### config.mk
export PLATFORM = asap7
export DESIGN_NAME = edge_bit_counter
export DESIGN_NICKNAME = d
export VERILOG_FILES = /design/src/rtl/edge_bit_counter_pkg.sv /design/src/rtl/edge_bit_counter.sv
export SDC_FILE = /design/constraint.sdc
export NUM_CORES = 1
export LEC_CHECK = 0
export ABC_AREA = 0
export BUFFER_PORTS_ARGS = -buffer_cell BUFx3_ASAP7_75t_R
export CORE_MARGIN = 3
export CORE_UTILIZATION = 56
export CORNER = TC
export DETAILED_ROUTE_END_ITERATION = 8
export PLACE_DENSITY = 0.84
export RECOVER_POWER = 50
export SLEW_MARGIN = 10
export SYNTH_ARGS = -nofsm -noshare
export SYNTH_HDL_FRONTEND = slang
export SYNTH_SLANG_ARGS = --single-unit
export TNS_END_PERCENT = 100
### constraint.sdc
# times in ps, capacitances in fF
create_clock -name CLK -period 420 [get_ports CLK]
set_input_delay 63 -clock CLK [delete_from_list [all_inputs] [get_ports CLK]]
set_output_delay 63 -clock CLK [all_outputs]
set_load 10 [all_outputs]
### src/rtl/edge_bit_counter_pkg.sv
// Shared UART receive-path definitions: default counter widths used across the RX blocks.
`timescale 1ns/1ps
package edge_bit_counter_pkg;

  localparam int unsigned UART_PRESCALE_W = 5;
  localparam int unsigned UART_BIT_CNT_W  = 4;

endpackage

### src/rtl/edge_bit_counter.sv
// UART RX oversampling counter: edge index within a bit and bit index within a frame.
`timescale 1ns/1ps
module edge_bit_counter
  import edge_bit_counter_pkg::*;
#(
  parameter int unsigned PRESCALE_W = UART_PRESCALE_W,
  parameter int unsigned BIT_CNT_W  = UART_BIT_CNT_W
) (
  input  logic                  CLK,
  input  logic                  RST,
  input  logic                  enable,
  input  logic [PRESCALE_W-1:0] Prescale,
  output logic [PRESCALE_W-1:0] edge_cnt,
  output logic [BIT_CNT_W-1:0]  bit_cnt
);

  logic [PRESCALE_W-1:0] r_edge_cnt;
  logic [BIT_CNT_W-1:0]  r_bit_cnt;
  logic [PRESCALE_W-1:0] w_terminal;
  logic                  w_last_edge;

  // Modulo subtraction: Prescale=0 gives all-ones, so a bit then spans 2^PRESCALE_W edges.
  assign w_terminal  = Prescale - PRESCALE_W'(1);
  // >= rather than == so a mid-bit Prescale reduction wraps instead of running past T.
  assign w_last_edge = (r_edge_cnt >= w_terminal);

  always_ff @(posedge CLK or negedge RST) begin
    if (!RST) begin
      r_edge_cnt <= '0;
      r_bit_cnt  <= '0;
    end else if (!enable) begin
      r_edge_cnt <= '0;
      r_bit_cnt  <= '0;
    end else if (w_last_edge) begin
      r_edge_cnt <= '0;
      r_bit_cnt  <= r_bit_cnt + BIT_CNT_W'(1);
    end else begin
      r_edge_cnt <= r_edge_cnt + PRESCALE_W'(1);
    end
  end

  assign edge_cnt = r_edge_cnt;
  assign bit_cnt  = r_bit_cnt;

endmodule

==> results of run 1 <==
-- cell type report --
type	instances	area, um2	share of cell area
multi-input combinational	46	5.045	0.4256
sequential	9	3.412	0.2878
timing repair buffer	16	1.327	0.1119
tap	28	0.8165	0.06888
inverter	13	0.5686	0.04797
tie	9	0.3937	0.03321
clock buffer	4	0.2916	0.02460
-- per-layer routing --
layer / GRT usage / routed length [um]
M2: 0.05414 / 81
M3: 0.04930 / 97
M4: 0.01732 / 25
M5: 0.01178 / 7
M6: 0 / 0
M7: 0 / 0
-- critical path, stage by stage, from the launching register on --
cell         delay (ps)
DFFASRHQNx1          80
OR3x1                36
AO221x1              27
OA211x2              40
AO21x2               36
NAND2x2              20
AO221x2              29
-- layout by cell type (no fill, tap or decap), types with 3 or more instances in the layout --
cell type / n
AO221x2: 3
INVx1: 13
TIEHIx1: 9
AND2x2: 4
BUFx3: 11
BUFx2: 9
OR2x2: 3
DFFASRHQNx1: 9
OR3x1: 4
OA211x2: 4
AND3x1: 9
-- final timing paths --
check,startpoint,end,slack (ps),cells after the start
worst max-delay path,edge_cnt[0]$_DFF_PN0_,bit_cnt[2]$_DFFE_PN0P_,134,6
worst min-delay path,RST,bit_cnt[1]$_DFFE_PN0P_,18,1
worst max register to register,edge_cnt[0]$_DFF_PN0_,bit_cnt[2]$_DFFE_PN0P_,134,6
worst min register to register,edge_cnt[0]$_DFF_PN0_,edge_cnt[0]$_DFF_PN0_,85,1
max in group asynchronous,RST,edge_cnt[4]$_DFF_PN0_,387,1
min in group CLK,enable,bit_cnt[0]$_DFFE_PN0P_,71,3
-- registers in the layout (all words and copies together), names as in the netlist --
register / count
edge_cnt: 5
bit_cnt: 4
-- power groups by stage --
stage	clock network (mW)	registers [mW]	logic, mW
after floorplan	0	0.0264	0.0321
after global placement	0	0.0272	0.0418
after detailed placement	0	0.0273	0.0420
after CTS	0.0187	0.0268	0.0421
after global routing	0.0197	0.0272	0.0427
final	0.0186	0.0269	0.0411
-- cell families after synthesis --
kind of cell / share of synthesized area
AOI/OAI and AO/OA: 0.1754
xor gates and xnor gates: 0.07177
adders and majority gates: 0.03030
buffers and inverters: 0.07018
DFF: 0.3732
other: 0.004785
and+or+nand+nor: 0.2743
==> results.md, run 1 <==
* Status: complete, no violations
* Post-CTS setup buffers at 0
* Final Skew at 1.458 ps
* All-layer global routing usage at 0.02702
* IO Pins at 17
* Drt wl/cell at 1.680 um
* Worst Path Required at 442 ps
* Sw Share at 0.4457
* Clock sinks at 9
* CP Capture Type: register
* Worst slack, placed at 136.6 ps
* DR iter-0 viols at 25
* # resized after CTS at 0
* Nets@finish at 106
* Layout cell share with drive strength beyond 1 at 0.4536
* Post-route cell area at 11.85 um2
* Pwr Total at 0.08667 mW
* H-Tree Depth at 1
* WP data arrival at 309 ps
* Count leader, synth: INVx1
* Clk pwr share at 0.215
* Synth Warn # at 1
* Internal power at 0.04804 mW
* Worst rel slew slack at 0.8208
* First-pass GRT wire length at 331 um
* Area grow syn2layout at 29.66%
* Routed Antenna Nets at 0
* Max Clk Rate at 3496 MHz
* Worst slew pin tran at 57.35 ps
* Mapped Area at 9.142 um2
* Core Util, Final at 0.7847
* Die area at 100.8 um2
* Power density cells at 7312 nW/um2
* Core area at 15.10 um2
* Initial Util at 0.6052
* Seq pwr share at 0.310
* Most frequent cells after synthesis: INVx1, AND3x1, DFFASRHQNx1
* TritonCTS Buffers at 3
* Fin. max-slew vios at 0
* Top cells by area, synth: DFFASRHQNx1, AND3x1, INVx1
* Post-Synthesis Cells at 70
* Final WS setup at 133.9 ps
* Logic pwr share at 0.475
* DP Wirelength at 176.3 um
* Post-synth top flop: DFFASRHQNx1
* Total negative slack at 0 ps
* # diodes at 0
* Dpl cells at 121
* Hold Crit Class: primary input to async pin
* Final hold violations at 0
* Final WL at 210 um
* Cell accounting for the most synthesized area: DFFASRHQNx1
* Final setup viols at 0
* Via/cell ratio at 5.824
* Core Rows at 14
* Skew-Pair Late Insertion Delay at 39 ps
* Via count at 728
* Fill count at 83
* CTS root buf: BUFx2
* Min Hold Slack at 18.36 ps
* Top cell type's share of synthesized area at 0.3732
* Net Switching at 0.03863 mW
* Post-Layout Cell Count at 125
* Final period util at 0.6811
* Pre-antenna DRT Iters at 4
* Lkg Pwr at 8.764 nW
* Unrepaired setup endpoints after global routing: false
* TritonCTS clock tree: built
* VDD IR-drop max at 0.002338 V
* WS Path Type: register to register
* Number of global-route vias before repair at 672
* Syn Area/Cell at 0.1306 um2
* Yosys cell types at 26
* # hold bufs at CTS at 0
* Worst-path clk slew at 19 ps
* Gr ovfl total at 0
* Setup crit start kind: register
* MaxCap Viol Count at 0
* Largest net degree at the start of global routing at 12
* CTS max path bufs at 2
* DRC at 0
* I/O Buffers at 16
* Post-synthesis register bit count at 9
* Ys async rst share at 1.000
* Gpl congestion at 0.5106
* Die X at 10.04 um
* Critical path fanouts, max at 7
* Register area share after synthesis at 0.3732
* Min cycle time layout at 286.1 ps
* Placed cell area at 11.63 um2
* Die Ht at 10.04 um
(Power assumes the default switching activity.)
==> inputs of run 2 (changes only) <==
- CORE_UTILIZATION: 56 -> 52
- PLACE_DENSITY: 0.84 -> 0.79
- clock period: 420 -> 270 ps (I/O delays scaled with it)
==> results.md, run 2 (same netlist as run 1, synthesis figures left out) <==
* Internal power at 0.07753 mW
* TritonCTS Buffers at 3
* Largest net degree at the start of global routing at 12
* WP buf/inv at 0
* Net Switching at 0.06052 mW
* First-pass GRT wire length at 340 um
* CP Capture Type: register
* Worst flop-to-flop path startpoint: edge_cnt[0]$_DFF_PN0_
* Status: complete, no violations
* Core Rows at 14
* Setup crit start kind: register
* Final Skew at 2.203 ps
* Post-route cell area at 12.38 um2
* Commonest non-fill, non-tap cell in the layout: BUFx3
* Final setup viols at 0
* Worst slew pin tran at 52.73 ps
* R2r worst-path depth at 6
* Unrepaired setup endpoints after global routing: false
* R2R setup slack at 5 ps
* Crit-path slowest cell: DFFASRHQNx1
* Layout cell share with drive strength beyond 1 at 0.4854
* Seq pwr share at 0.298
* Hold Crit Class: primary input to async pin
* Area grow syn2layout at 35.40%
* Post-Layout Cell Count at 131
* Worst slack, placed at 7.852 ps
* Final WL at 212 um
* Fin. max-slew vios at 0
* Initial Util at 0.5817
* WS Path Type: register to register
* All-layer global routing usage at 0.02660
* Drt wl/cell at 1.618 um
* DP Wirelength at 179.5 um
* CTS max path bufs at 2
* Core Util, Final at 0.7876
* Logic pwr share at 0.492
* MaxCap Viol Count at 0
* Gpl congestion at 0.4954
* Final WS setup at 4.595 ps
* DR iter-0 viols at 31
* Pre-antenna DRT Iters at 2
* Die Ht at 10.19 um
* DRC at 0
* H-Tree Depth at 1
* Placed cell area at 11.98 um2
* Via/cell ratio at 5.878
* M2 GRT Util at 0.05625
* Power density cells at 11150 nW/um2
* I/O Buffers at 16
* Crit-path max cell delay at 71 ps
* CTS root buf: BUFx2
* WP data arrival at 287 ps
* Worst Path Required at 292 ps
* Die X at 10.19 um
* Lkg Pwr at 9.652 nW
* Min Hold Slack at 12.03 ps
* M3 Use GR at 0.04979
* Clock sinks at 9
* Worst-path clk slew at 19 ps
* VDD IR-drop max at 0.004281 V
* TritonCTS clock tree: built
* Worst rel slew slack at 0.8352
* Routed Antenna Nets at 0
* GRT busiest layer: M2
* Core area at 15.72 um2
* Worst path cell trace: OR3x1 > AO221x1 > OA211x2 > AO21x2 > NAND2x2 > AO221x2
* Die area at 103.9 um2
* Final period util at 0.9830
* Family with the most delay on the worst path: compound AO/OA/AOI/OAI gates
* Final hold violations at 0
* Nets@finish at 112
* Most frequent cells in the layout: BUFx3, INVx1
* Dpl cells at 125
* Min cycle time layout at 265.4 ps
* Max reg flops at 5
* Reg2reg end: bit_cnt[3]$_DFFE_PN0P_
* Skew-Pair Late Insertion Delay at 39 ps
* Fraction of M4 tracks used by global routing at 0.01710
* Sw Share at 0.4384
* Number of global-route vias before repair at 673
* Max Clk Rate at 3768 MHz
* Critical path fanouts, max at 4
* # resized after CTS at 0
* Clk pwr share at 0.210
* IO Pins at 17
* # diodes at 0
* Gr ovfl total at 0
* Via count at 770
[run 2: changes by cell type in the layout (fill, tap and decap cells not counted), sizes merged]
| cell | delta |
|---|---|
| BUF | +6 |
[run 2: cell type report]
type,count,area [um2]
timing repair buffer,22,1.852
multi-input combinational,46,5.045
sequential,9,3.412
tie,9,0.3937
inverter,13,0.5686
clock buffer,4,0.2916
fill,92,3.339
tap,28,0.8165
[run 2: routing by layer]
metal | up-vias | wire (um)
M1 | 298 | -
M2 | 396 | 76
M3 | 64 | 99
M4 | 12 | 28
M5 | 0 | 8
M6 | 0 | 0
M7 | - | 0
[run 2: how the worst max path moves through the flow]
| stage | cells past startpoint | from | to |
|---|---|---|---|
| 2_1_floorplan | 6 | edge_cnt[0]$_DFF_PN0_ | bit_cnt[1]$_DFFE_PN0P_ |
| 3_3_place_gp | 6 | edge_cnt[0]$_DFF_PN0_ | bit_cnt[2]$_DFFE_PN0P_ |
| 3_5_place_dp | 6 | edge_cnt[0]$_DFF_PN0_ | bit_cnt[3]$_DFFE_PN0P_ |
| 4_1_cts | 6 | edge_cnt[0]$_DFF_PN0_ | bit_cnt[3]$_DFFE_PN0P_ |
| 5_1_grt | 6 | edge_cnt[0]$_DFF_PN0_ | bit_cnt[2]$_DFFE_PN0P_ |
| 6_report | 6 | edge_cnt[0]$_DFF_PN0_ | bit_cnt[3]$_DFFE_PN0P_ |
[run 2: timing repair]
| item | in CTS | in global routing |
|---|---|---|
| setup endpoints to repair | 0 | 3 |
| setup buffers | 0 | 1 |
| hold endpoints to repair | 9 | 0 |
| hold buffers | 1 | 0 |
[run 2: metrics by stage]
step           setup TNS [ps]  total power [mW]
3_5_place_dp                0            0.1095
2_1_floorplan         -0.1967           0.09113
3_3_place_gp                0            0.1093
4_1_cts                     0            0.1377
6_report                    0            0.1381
5_1_grt                     0            0.1424
[run 2: power by group through the flow]
| stage | clock, mW | sequential (mW) | combinational (mW) |
|---|---|---|---|
| 2_1_floorplan | 0 | 0.0411 | 0.0500 |
| 3_3_place_gp | 0 | 0.0418 | 0.0675 |
| 3_5_place_dp | 0 | 0.0418 | 0.0677 |
| 4_1_cts | 0.0285 | 0.0410 | 0.0682 |
| 5_1_grt | 0.0303 | 0.0414 | 0.0707 |
| 6_report | 0.0289 | 0.0412 | 0.0679 |
